`config.mk`:
```
export PLATFORM = asap7
export DESIGN_NAME = seg_scan_controller
export DESIGN_NICKNAME = d
export VERILOG_FILES = /design/src/rtl/seg_scan_controller.sv
export SDC_FILE = /design/constraint.sdc
export NUM_CORES = 1
export LEC_CHECK = 0
export BUFFER_PORTS_ARGS = -buffer_cell BUFx2_ASAP7_75t_R
export CAP_MARGIN = 0
export CORE_MARGIN = 1
export CORE_UTILIZATION = 42
export CORNER = BC
export DETAILED_ROUTE_END_ITERATION = 8
export PLACE_DENSITY = 0.73
export SLEW_MARGIN = 15
export SYNTH_ARGS = -nofsm -noshare
export SYNTH_HDL_FRONTEND = slang
export SYNTH_SLANG_ARGS = --single-unit
```
`constraint.sdc`:
```
# times in ps, capacitances in fF
create_clock -name clk -period 600 [get_ports clk]
set_input_delay 120 -clock clk [delete_from_list [all_inputs] [get_ports clk]]
set_output_delay 120 -clock clk [all_outputs]
set_load 1 [all_outputs]
```
`src/rtl/seg_scan_controller.sv`:
```
// Prescaled scan sequencer for a 4-digit common-anode seven-segment display.
// Drives one digit per slot with a blanking guard and commits new values only at frame boundaries.
module seg_scan_controller #(
  parameter int REFRESH_DIV  = 100000,
  parameter int BLANK_CYCLES = 1000
) (
  input  logic        clk,
  input  logic        rst_n,
  input  logic [15:0] value,
  input  logic [3:0]  dp_in,
  input  logic [3:0]  digit_en,
  input  logic        lz_suppress,
  input  logic        load,
  output logic        load_ack,
  output logic        frame_tick,
  output logic [3:0]  an,
  output logic [6:0]  seg,
  output logic        dp
);

  localparam int CW = (REFRESH_DIV > 1) ? $clog2(REFRESH_DIV) : 1;

  typedef enum logic {ST_BLANK = 1'b0, ST_DRIVE = 1'b1} state_t;

  state_t        state_r, state_nxt_s;
  logic [CW-1:0] cnt_r, cnt_nxt_s;
  logic [1:0]    digit_r, digit_nxt_s;
  logic          frame_end_s;
  logic [15:0]   active_val_r, pend_val_r;
  logic [3:0]    active_dp_r, pend_dp_r;
  logic          pend_flag_r;
  logic [3:0]    nibble_s;
  logic          upper_zero_s;
  logic          lit_s;

  // Active-low {g,f,e,d,c,b,a} hex glyphs
  function automatic logic [6:0] hex_to_seg(input logic [3:0] nib);
    case (nib)
      4'h0:    hex_to_seg = 7'h40;
      4'h1:    hex_to_seg = 7'h79;
      4'h2:    hex_to_seg = 7'h24;
      4'h3:    hex_to_seg = 7'h30;
      4'h4:    hex_to_seg = 7'h19;
      4'h5:    hex_to_seg = 7'h12;
      4'h6:    hex_to_seg = 7'h02;
      4'h7:    hex_to_seg = 7'h78;
      4'h8:    hex_to_seg = 7'h00;
      4'h9:    hex_to_seg = 7'h10;
      4'hA:    hex_to_seg = 7'h08;
      4'hB:    hex_to_seg = 7'h03;
      4'hC:    hex_to_seg = 7'h46;
      4'hD:    hex_to_seg = 7'h21;
      4'hE:    hex_to_seg = 7'h06;
      4'hF:    hex_to_seg = 7'h0E;
      default: hex_to_seg = 7'h7F;
    endcase
  endfunction

  // Scan state, slot counter and digit index registers
  always_ff @(posedge clk or negedge rst_n) begin
    if (!rst_n) begin
      state_r <= ST_BLANK;
      cnt_r   <= '0;
      digit_r <= 2'd0;
    end else begin
      state_r <= state_nxt_s;
      cnt_r   <= cnt_nxt_s;
      digit_r <= digit_nxt_s;
    end
  end

  // Next-state: blank guard at slot start, then drive until the slot ends
  always_comb begin
    state_nxt_s = state_r;
    cnt_nxt_s   = cnt_r + CW'(1);
    digit_nxt_s = digit_r;
    frame_end_s = 1'b0;
    case (state_r)
      ST_BLANK: begin
        if (cnt_r == CW'(BLANK_CYCLES - 1)) begin
          state_nxt_s = ST_DRIVE;
        end else begin
          state_nxt_s = ST_BLANK;
        end
      end
      ST_DRIVE: begin
        if (cnt_r == CW'(REFRESH_DIV - 1)) begin
          state_nxt_s = ST_BLANK;
          cnt_nxt_s   = '0;
          digit_nxt_s = digit_r + 2'd1;
          frame_end_s = (digit_r == 2'd3);
        end else begin
          state_nxt_s = ST_DRIVE;
        end
      end
      default: begin
        state_nxt_s = ST_BLANK;
        cnt_nxt_s   = '0;
        digit_nxt_s = 2'd0;
      end
    endcase
  end

  // Pending/active display values; a load landing on the boundary bypasses pending
  always_ff @(posedge clk or negedge rst_n) begin
    if (!rst_n) begin
      active_val_r <= 16'h0000;
      active_dp_r  <= 4'h0;
      pend_val_r   <= 16'h0000;
      pend_dp_r    <= 4'h0;
      pend_flag_r  <= 1'b0;
      load_ack     <= 1'b0;
      frame_tick   <= 1'b0;
    end else begin
      frame_tick <= frame_end_s;
      load_ack   <= 1'b0;
      if (frame_end_s) begin
        if (load) begin
          active_val_r <= value;
          active_dp_r  <= dp_in;
          pend_flag_r  <= 1'b0;
          load_ack     <= 1'b1;
        end else if (pend_flag_r) begin
          active_val_r <= pend_val_r;
          active_dp_r  <= pend_dp_r;
          pend_flag_r  <= 1'b0;
          load_ack     <= 1'b1;
        end
      end else if (load) begin
        pend_val_r  <= value;
        pend_dp_r   <= dp_in;
        pend_flag_r <= 1'b1;
      end
    end
  end

  // Current digit's nibble and whether it and every higher digit are zero
  always_comb begin
    nibble_s     = 4'h0;
    upper_zero_s = 1'b0;
    case (digit_r)
      2'd0: begin
        nibble_s     = active_val_r[3:0];
        upper_zero_s = 1'b0;
      end
      2'd1: begin
        nibble_s     = active_val_r[7:4];
        upper_zero_s = (active_val_r[15:4] == 12'h000);
      end
      2'd2: begin
        nibble_s     = active_val_r[11:8];
        upper_zero_s = (active_val_r[15:8] == 8'h00);
      end
      2'd3: begin
        nibble_s     = active_val_r[15:12];
        upper_zero_s = (active_val_r[15:12] == 4'h0);
      end
      default: begin
        nibble_s     = 4'h0;
        upper_zero_s = 1'b0;
      end
    endcase
    lit_s = (state_r == ST_DRIVE) && digit_en[digit_r] && !(lz_suppress && upper_zero_s);
  end

  // Registered pin drives; all-high whenever the digit is not lit
  always_ff @(posedge clk or negedge rst_n) begin
    if (!rst_n) begin
      an  <= 4'b1111;
      seg <= 7'h7F;
      dp  <= 1'b1;
    end else if (lit_s) begin
      an  <= ~(4'b0001 << digit_r);
      seg <= hex_to_seg(nibble_s);
      dp  <= ~active_dp_r[digit_r];
    end else begin
      an  <= 4'b1111;
      seg <= 7'h7F;
      dp  <= 1'b1;
    end
  end

endmodule

```
==> reports/qor.csv, run 1 <==
stage,metric,value,unit
synth,Syn Area/Cell,0.151,µm²
power_and_ir_drop,leakage,32.5,nW
route,DRT antenna net count,0,
setup_path,CP max stage delay,83,ps
placed_design,DP Area,65.9,µm²
power_and_ir_drop,Logic pwr share,14.0,%
global_route,Total GRT Usage,6.50,%
floorplan,CORE AREA,137,µm²
route,TritonRoute pass-1 iters,4,
placed_design,Final GP Congestion,0.521,
setup_path,Startpoint Class,input pin,
final_layout,Layout area overhead,15.0,%
clocking,hold_buf cts,0,
final_layout,post-route cell area,67.6,µm²
setup_path,CP arrival,341,ps
clocking,Num Clock Sinks,75,
synth,async set-or-reset flop fraction in the synthesized netlist,100,%
clocking,worst-skew pair later-pin latency,49,ps
power_and_ir_drop,cell-internal power,0.227,mW
setup_path,Critical Path Sink Type,flip-flop,
route,routed vias,3738,
power_and_ir_drop,Max VDD drop,2.00,mV
floorplan,site row count,43,
floorplan,die outline area,191,µm²
power_and_ir_drop,clock network fraction of total power,38.6,%
synth,"Seq/Total Area, Yosys",48.3,%
timing,"Hold Vio Cnt, Final",0,
floorplan,Starting Density,43.0,%
route,drt wl/cell,1.64,µm
final_layout,layout filler cell count,666,
route,DRC,0,
power_and_ir_drop,Flop pwr share,47.4,%
timing,Slew HR,55.9,%
final_layout,fraction of layout cells with a size suffix above 1,28.5,%
synth,count of state elements after synthesis,75,
route,drt initial violations,105,
setup_path,Crit Path Max Fanout,43,
timing,Max Slew Vio Count,0,
clocking,clk slew on worst S/H paths,20,ps
timing,setup ws final,293,ps
placed_design,port bufs,41,
synth,Synthesis Warnings,1,
timing,RSZ-0062 raised after global routing,false,
final_layout,ant diodes,0,
clocking,Clock Path Buffers,2,
timing,Final setup violation count,0,
final_layout,total area of sequential cells,28.4,µm²
clocking,root buffer cell,BUFx4,
final_layout,area of the multi-input gates,27.3,µm²
route,drt total wl,964,µm
synth,synth unique cells,33,
clocking,cts repair resizes,0,
setup_path,flop2flop setup slack,301,ps
synth,cell count after synthesis,390,
clocking,CTS H-tree depth,3,
placed_design,Detailed Place HPWL,722,µm
timing,Final Skew,3.41,ps
power_and_ir_drop,PwrDens,4930,nW/µm²
clocking,post-CTS setup buffer count,0,
global_route,first-pass GRT wire length,1.63,mm
setup_path,Worst path slowest cell,OR4x2,
timing,Peak Freq,3250,MHz
floorplan,Die X,13.8,µm
status,run status,completed,
global_route,vias in the first global route,3546,
timing,Tcrit/Tclk final,51.2,%
power_and_ir_drop,switching power,0.106,mW
worst_hold_path,Worst Hold Class,reg2reg,
placed_design,Place WS,244,ps
setup_path,Setup Crit Path Kind,in2reg,
timing,Worst Max-Slew Pin Slew,141,ps
clocking,number of CTS-inserted buffers,9,
floorplan,die height,13.8,µm
global_route,GRT overflow,0,
synth,Synth Flop Type,DFFASRHQNx1,
run,Max-Cap Viols,0,
global_route,largest net degree at the start of global routing,44,
power_and_ir_drop,Sw Ratio,31.9,%
floorplan,IO Count,42,
timing,Post-Route Setup TNS,0,ps
setup_path,"Cell Chain, Critical Path",BUFx2 -> NOR2x1 -> OR4x2 -> NAND2x1 -> OA21x2,
setup_path,worst path required time,634,ps
final_layout,nets,524,
clocking,CTS tree,built,
route,Vias/cell,6.37,
synth,synthesized cell area,58.8,µm²
timing,Period minus WS final,307,ps
-- area by class of cell --
class / count / area share (%)
Tie cell: 75 / 4.85
Clock buffer: 10 / 1.70
Sequential cell: 75 / 42.0
Timing Repair Buffer: 42 / 4.55
Inverter: 31 / 2.00
Multi-Input combinational cell: 262 / 40.3
Tap cell: 86 / 3.71
Clock inverter: 6 / 0.862
-- layout by cell type (no fill, tap or decap), types with 9 or more instances in the layout --
| cell type | instances |
|---|---|
| AND2x2 | 17 |
| AO21x1 | 44 |
| BUFx2 | 41 |
| BUFx4 | 9 |
| DFFASRHQNx1 | 75 |
| INVx1 | 31 |
| NAND2x1 | 34 |
| NOR2x1 | 45 |
| OA21x2 | 27 |
| OR3x1 | 11 |
| TIEHIx1 | 75 |
-- flip-flops by register name, indices dropped and copies added, names as in the netlist, 2 cells and up --
signal        cells
cnt_r            17
active_val_r     16
pend_val_r       16
seg               7
active_dp_r       4
an                4
pend_dp_r         4
digit_r           2
-- worst paths after layout --
path	startpoint	endpoint	cells after the start
setup / recovery	load	active_val_r[9]	5
hold / removal	cnt_r[0]	cnt_r[0]	0
setup reg to reg	digit_r[0]	seg[6]	5
hold reg to reg	cnt_r[0]	cnt_r[0]	0
max in group asynchronous	rst_n	seg[2]	2
min in group asynchronous	rst_n	active_val_r[10]	1
-- cells by family after synthesis --
group | Yosys count | share of synthesized area [%]
compound gates | 107 | 21.0
xor+xnor | 10 | 2.73
fa+ha+maj | 1 | 0.223
buf+inv | 52 | 5.26
flops | 75 | 48.3
other cells | 1 | 0.0744
simple gates | 144 | 22.4
-- Yosys cell counts, types with 6 or more instances --
library cell,count,area share [%]
DFFASRHQNx1,75,48
AO211x2,8,3.2
INVx1,31,2.3
OR2x2,7,1.0
AO21x1,44,6.5
BUFx2,15,1.9
AND2x2,17,2.5
AND4x1,7,1.2
NAND2x1,34,5.1
OA211x2,8,1.6
OAI21x1,6,1.2
NOR2x1,45,6.7
AND3x1,6,0.89
XOR2x2,6,1.6
OR3x1,11,1.6
OA21x2,27,4.7
-- routing by layer --
layer,vias to the layer above,GRT usage (%),wire length [µm]
M1,1469,-,-
M2,2061,13.6,348
M3,175,13.4,501
M4,33,2.66,76
M5,0,2.22,38
M6,0,0,0
M7,-,0,0
-- power groups by stage --
stage	registers, mW	logic (mW)	clock network, mW
after floorplan	0.161	0.0362	0
after CTS	0.158	0.0468	0.131
after global routing	0.158	0.0496	0.136
after detailed placement	0.162	0.0467	0
after global placement	0.162	0.0459	0
final	0.158	0.0468	0.129
-- per-stage QoR --
step | instances | hold WS (ps) | utilization (%) | total power [mW]
after floorplan | 464 | 39.8 | - | 0.197
after global placement | 571 | 42.0 | 48.2 | 0.208
after detailed placement | 571 | 43.1 | 48.2 | 0.209
after CTS | 587 | 40.7 | 49.5 | 0.336
after global routing | 587 | 41.9 | 49.5 | 0.344
final | 587 | 40.5 | 49.5 | 0.333
-- critical path, delay by kind of cell --
kind,cells,cell delay (ps)
AND/OR/NAND/NOR,3,130
AO/OA/AOI/OAI,1,18
buffers and inverters,1,60
Power figures use the tool's default switching activity.
==> run 2: changes to the inputs <==
--- a/config.mk
+++ b/config.mk
@@ -5,13 +5,14 @@
 export SDC_FILE = /design/constraint.sdc
 export NUM_CORES = 1
 export LEC_CHECK = 0
+export ABC_AREA = 1
 export BUFFER_PORTS_ARGS = -buffer_cell BUFx2_ASAP7_75t_R
 export CAP_MARGIN = 0
 export CORE_MARGIN = 1
 export CORE_UTILIZATION = 42
 export CORNER = BC
 export DETAILED_ROUTE_END_ITERATION = 8
-export PLACE_DENSITY = 0.73
+export PLACE_DENSITY = 0.72
 export SLEW_MARGIN = 15
 export SYNTH_ARGS = -nofsm -noshare
 export SYNTH_HDL_FRONTEND = slang
==> constraint.sdc (replaced) <==
# times in ps, capacitances in fF
create_clock -name clk -period 320 [get_ports clk]
set_input_delay 64 -clock clk [delete_from_list [all_inputs] [get_ports clk]]
set_output_delay 64 -clock clk [all_outputs]
set_load 1 [all_outputs]
==> run 2 against run 1 <==
Clock power increased by 120%. Sequential share of layout area decreased by 5.7 points. Utilization increased by 0.18 points. Hold slack got worse by 13 ps. Wire length increased by 13%. Final area increased by 16%.
==> reports/qor.csv, run 2 <==
stage,metric,value,unit
route,drt initial violations,43,
route,Vias/cell,5.85,
synth,cell count after synthesis,499,
setup_path,Crit Path Max Fanout,24,
final_layout,Layout area overhead,14.6,%
synth,async set-or-reset flop fraction in the synthesized netlist,100,%
global_route,Total GRT Usage,6.74,%
worst_hold_path,hold wc startpoint,dp_in[3],
setup_path,Setup Crit Path Kind,reg2reg,
synth,synth cell count leaders,"113 x NOR2x1, 75 x DFFASRHQNx1, 75 x INVx1",
power_and_ir_drop,leakage,37.8,nW
route,DRT antenna net count,0,
final_layout,largest register by flop count,cnt_r,
placed_design,port bufs,41,
timing,Peak Freq,3910,MHz
floorplan,die outline area,218,µm²
placed_design,Place WS,72.8,ps
placed_design,Detailed Place HPWL,839,µm
setup_path,worst path required time,353,ps
final_layout,biggest regs,"cnt_r x17, active_val_r x16, pend_val_r x16",
timing,Tcrit/Tclk final,80.0,%
final_layout,"commonest non-fill, non-tap cell in the layout",NOR2x1,
global_route,vias in the first global route,4066,
final_layout,Largest register FFs,17,
clocking,Clock Path Buffers,2,
worst_hold_path,Hold Path Stages,3,
final_layout,ant diodes,0,
setup_path,Startpoint Class,flip-flop,
timing,Worst Max-Slew Pin Slew,109,ps
final_layout,most frequent cells in the layout,"113 x NOR2x1, 75 x INVx1, 75 x DFFASRHQNx1, 75 x TIEHIx1, 50 x AOI21x1",
setup_path,Critical Path Sink Type,flip-flop,
global_route,first-pass GRT wire length,1.89,mm
worst_hold_path,hold path endpoint,pend_dp_r[3],
synth,area share of the largest cell type after synthesis,41.6,%
synth,Synth Flop Type,DFFASRHQNx1,
floorplan,CORE AREA,158,µm²
global_route,GRT overflow,0,
setup_path,r2r startpoint,cnt_r[10],
synth,Syn Area/Cell,0.137,µm²
clocking,CTS H-tree depth,3,
placed_design,DP Area,76.2,µm²
clocking,Num Clock Sinks,75,
route,DRC,0,
floorplan,die height,14.8,µm
clocking,number of CTS-inserted buffers,9,
synth,count of state elements after synthesis,75,
timing,setup ws final,64.0,ps
synth,cell taking the most area after synthesis,DFFASRHQNx1,
floorplan,Die X,14.8,µm
final_layout,post-route cell area,78.3,µm²
route,drt total wl,1.09,mm
timing,Slew HR,65.9,%
clocking,hold_buf cts,0,
timing,Post-Route Setup TNS,0,ps
floorplan,IO Count,42,
setup_path,CP arrival,289,ps
global_route,largest net degree at the start of global routing,31,
setup_path,R2R depth,8,
floorplan,site row count,46,
final_layout,layout filler cell count,802,
timing,Final setup violation count,0,
final_layout,nets,642,
run,Max-Cap Viols,0,
timing,Final Skew,3.04,ps
setup_path,flop2flop setup slack,64,ps
route,routed vias,4156,
floorplan,Starting Density,43.3,%
synth,Synthesis Warnings,1,
timing,Period minus WS final,256,ps
clocking,worst-skew pair later-pin latency,48,ps
clocking,CTS tree,built,
clocking,clk slew on worst S/H paths,18,ps
clocking,cts repair resizes,0,
power_and_ir_drop,Tot Pwr,0.611,mW
synth,synthesized cell area,68.3,µm²
synth,"count leader, synth",NOR2x1,
setup_path,Reg2Reg Capture Point,active_val_r[11],
timing,Max Slew Vio Count,0,
clocking,post-CTS setup buffer count,0,
final_layout,fraction of layout cells with a size suffix above 1,17.6,%
power_and_ir_drop,PwrDens,7800,nW/µm²
route,drt wl/cell,1.54,µm
synth,"Seq/Total Area, Yosys",41.6,%
timing,RSZ-0062 raised after global routing,false,
power_and_ir_drop,Max VDD drop,3.24,mV
synth,synth unique cells,31,
status,run status,completed,
timing,"Hold Vio Cnt, Final",0,
clocking,root buffer cell,BUFx4,
synth,synth top area cells,"DFFASRHQNx1 42%, NOR2x1 14%, AOI21x1 8.5%",
route,TritonRoute pass-1 iters,4,
worst_hold_path,Worst Hold Class,in2reg,
placed_design,Final GP Congestion,0.554,
run 2: cells by family after synthesis:
kind of cell / Yosys count / synth area share (%)
AND/OR/NAND/NOR: 215 / 32.5
buffers and inverters: 102 / 8.16
AO/OA/AOI/OAI: 97 / 15.5
flip-flops: 75 / 41.6
XOR/XNOR: 9 / 2.11
other: 1 / 0.0641
run 2: power breakdown:
group | total, mW | internal [mW] | switching [mW]
sequential | 0.258 | 0.252 | 0.00639
clock | 0.279 | 0.154 | 0.124
combinational | 0.0738 | 0.0259 | 0.0479
run 2: worst max-delay path by stage:
stage	start	endpoint	slack (ps)	cells past startpoint
floorplan	digit_r[1]	seg[2]	118	9
global placement	cnt_r[10]	active_val_r[13]	77	8
detailed placement	cnt_r[10]	active_val_r[11]	73	8
CTS	cnt_r[10]	active_val_r[11]	69	8
global route	cnt_r[10]	active_val_r[11]	55	8
finish	cnt_r[10]	active_val_r[11]	64	8
run 2: per-layer routing:
layer / share of wire [%] / routed length, µm / up-vias / track usage (%)
M7: 0 / 0 / - / 0
M6: 0 / 0 / 0 / 0
M5: 2.2 / 24 / 0 / 1.81
M4: 6.9 / 75 / 20 / 2.50
M3: 49 / 541 / 132 / 13.3
M2: 41 / 452 / 2292 / 15.3
M1: - / - / 1712 / -
run 2: area by class of cell:
class	count	area [µm²]	area share, %
inverters	81	3.72	4.75
tie cells	75	3.28	4.19
flip-flops and latches	75	28.4	36.3
repair buffers	51	3.86	4.94
multi-input cells	321	34.2	43.7
well taps	92	2.68	3.43
clock buffers	14	1.91	2.44
clock inverters	2	0.160	0.205
run 2: through the flow:
stage	std cells	utilization, %	hold WS, ps
global placement	695	48.4	36.6
floorplan	573	-	35.1
CTS	711	49.7	26.4
global route	711	49.7	25.1
detailed placement	695	48.4	37.2
finish	711	49.7	28.0
run 2: worst max-delay path, stage by stage (launching register included):
cell and delay, ps:
DFFASRHQNx1 57, NOR2x2 17, AND2x2 19, NAND2x1 13, NOR2x2 13, NAND3x2 31
BUFx3 48, NOR3x1 19, NOR2x1 10
==> run 3: changes to the inputs <==
--- a/config.mk
+++ b/config.mk
@@ -5,14 +5,14 @@
 export SDC_FILE = /design/constraint.sdc
 export NUM_CORES = 1
 export LEC_CHECK = 0
-export ABC_AREA = 1
+export ABC_AREA = 0
 export BUFFER_PORTS_ARGS = -buffer_cell BUFx2_ASAP7_75t_R
 export CAP_MARGIN = 0
 export CORE_MARGIN = 1
 export CORE_UTILIZATION = 42
 export CORNER = BC
 export DETAILED_ROUTE_END_ITERATION = 8
-export PLACE_DENSITY = 0.72
+export PLACE_DENSITY = 0.73
 export SLEW_MARGIN = 15
 export SYNTH_ARGS = -nofsm -noshare
 export SYNTH_HDL_FRONTEND = slang
==> constraint.sdc (replaced) <==
# times in ps, capacitances in fF
create_clock -name clk -period 245 [get_ports clk]
set_input_delay 49 -clock clk [delete_from_list [all_inputs] [get_ports clk]]
set_output_delay 49 -clock clk [all_outputs]
set_load 1 [all_outputs]
==> run 3 against run 2 <==
Global-route usage rose by 0.075 points. Clock power rose by 33%. Flip-flop and latch count did not move. Sequential power rose by 50%. Utilization rose by 1.4 points. Worst setup slack got worse by 56 ps. First-iteration DRC count rose to 3.0 times the previous value. Cell count fell by 15%. Critical endpoint is now active_val_r[3]. Largest power group is now sequential cells. Highest routed layer unchanged.
==> reports/qor.csv, run 3 (same netlist as run 1, synthesis figures left out) <==
stage,metric,value,unit
floorplan,die height,13.8,µm
setup_path,Startpoint Class,flip-flop,
status,run status,completed,
setup_path,"Cell Chain, Critical Path",OR5x1 -> OR5x1 -> OR4x2 -> BUFx6f -> BUFx3 -> OA21x2,
clocking,number of CTS-inserted buffers,9,
timing,Worst Max-Slew Pin Slew,124,ps
final_layout,fraction of layout cells with a size suffix above 1,31.2,%
timing,Max Slew Vio Count,0,
clocking,worst-skew pair later-pin latency,48,ps
setup_path,CP arrival,280,ps
route,TritonRoute pass-1 iters,4,
setup_path,Setup Crit Path Kind,reg2reg,
setup_path,r2r startpoint,cnt_r[2],
clocking,CTS H-tree depth,3,
setup_path,Top Family by Delay on Critical Path,simple AND/OR/NAND/NOR gates,
floorplan,Starting Density,43.0,%
timing,hold_ws,13.5,ps
final_layout,layout filler cell count,649,
setup_path,Critical Path Sink Type,flip-flop,
timing,Final Skew,3.31,ps
final_layout,largest register by flop count,cnt_r,
timing,Post-Route Setup TNS,0,ps
global_route,first-pass GRT wire length,1.71,mm
final_layout,most frequent cells in the layout,"75 x DFFASRHQNx1, 75 x TIEHIx1, 45 x NOR2x1, 44 x AO21x1, 41 x BUFx2",
route,drt total wl,1.01,mm
final_layout,Largest register FFs,17,
route,Vias/cell,6.42,
clocking,post-CTS setup buffer count,0,
floorplan,IO Count,42,
final_layout,Final Core Density,51.1,%
final_layout,ant diodes,0,
clocking,root buffer cell,BUFx4,
floorplan,die outline area,191,µm²
clocking,Clock Path Buffers,2,
global_route,GRT overflow,0,
clocking,cts repair resizes,0,
final_layout,Layout area overhead,18.8,%
floorplan,Die X,13.8,µm
power_and_ir_drop,PwrDens,12500,nW/µm²
global_route,Total GRT Usage,6.81,%
clocking,hold_buf cts,0,
setup_path,worst path required time,288,ps
run,Max-Cap Viols,0,
timing,RSZ-0062 raised after global routing,false,
worst_hold_path,Worst Hold Class,in2reg,
setup_path,Worst path slowest cell,DFFASRHQNx1,
route,routed vias,3888,
setup_path,CP most frequent cell,OR5x1,
timing,setup ws final,8.29,ps
route,drt initial violations,130,
floorplan,CORE AREA,137,µm²
timing,Period minus WS final,237,ps
global_route,largest net degree at the start of global routing,43,
floorplan,site row count,43,
clocking,Num Clock Sinks,75,
placed_design,Detailed Place HPWL,746,µm
power_and_ir_drop,leakage,35.6,nW
route,drt wl/cell,1.66,µm
setup_path,CP max stage delay,47,ps
setup_path,Crit Path Max Fanout,36,
final_layout,nets,543,
worst_hold_path,hold wc startpoint,value[14],
timing,Slew HR,61.4,%
global_route,vias in the first global route,3677,
timing,Final setup violation count,0,
route,DRT antenna net count,0,
timing,"Hold Vio Cnt, Final",0,
placed_design,Place WS,17.1,ps
timing,Tcrit/Tclk final,96.6,%
setup_path,critical path buffer and inverter count,2,
power_and_ir_drop,Tot Pwr,0.874,mW
route,DRC,0,
placed_design,port bufs,41,
clocking,clk slew on worst S/H paths,18,ps
clocking,CTS tree,built,
power_and_ir_drop,Max VDD drop,4.50,mV
placed_design,Final GP Congestion,0.518,
setup_path,worst setup path start,cnt_r[2],
timing,Peak Freq,4220,MHz
final_layout,biggest regs,"cnt_r x17, active_val_r x16, pend_val_r x16",
-- run 3: per-layer routing --
layer / global-route usage [%] / routed length [µm] / vias to the layer above
M7: 0 / 0 / -
M6: 0 / 0 / 0
M5: 2.00 / 35 / 0
M4: 2.76 / 78 / 35
M3: 13.7 / 513 / 176
M2: 15.0 / 378 / 2170
M1: - / - / 1507
-- run 3: worst paths after layout --
check | end | slack, ps | cells after the start
min in group asynchronous | digit_r[0] | 24 | 1
max | active_val_r[3] | 8 | 6
min reg2reg | cnt_r[0] | 46 | 1
max reg2reg | active_val_r[3] | 8 | 6
max in group asynchronous | active_val_r[13] | 158 | 2
min | pend_val_r[14] | 14 | 2
-- run 3: metrics by stage --
stage | cell area (µm²) | instances
floorplan | 62.1 | 464
global placement | 67.7 | 590
detailed placement | 67.7 | 590
CTS | 69.9 | 606
global route | 69.9 | 606
finish | 69.9 | 606
-- run 3: layout make-up --
type,instances,area (µm²),area share [%]
sequential,75,28.4,40.7
multi-input combinational,262,27.3,39.0
timing repair buffer,61,4.91,7.03
tie,75,3.28,4.70
tap,86,2.51,3.59
clock buffer,14,1.97,2.82
inverter,31,1.36,1.94
clock inverter,2,0.146,0.209
-- run 3: power breakdown --
part           internal [mW]  switching, mW
Combinational         0.0546         0.0621
Sequential             0.370         0.0172
Clock                  0.210          0.160
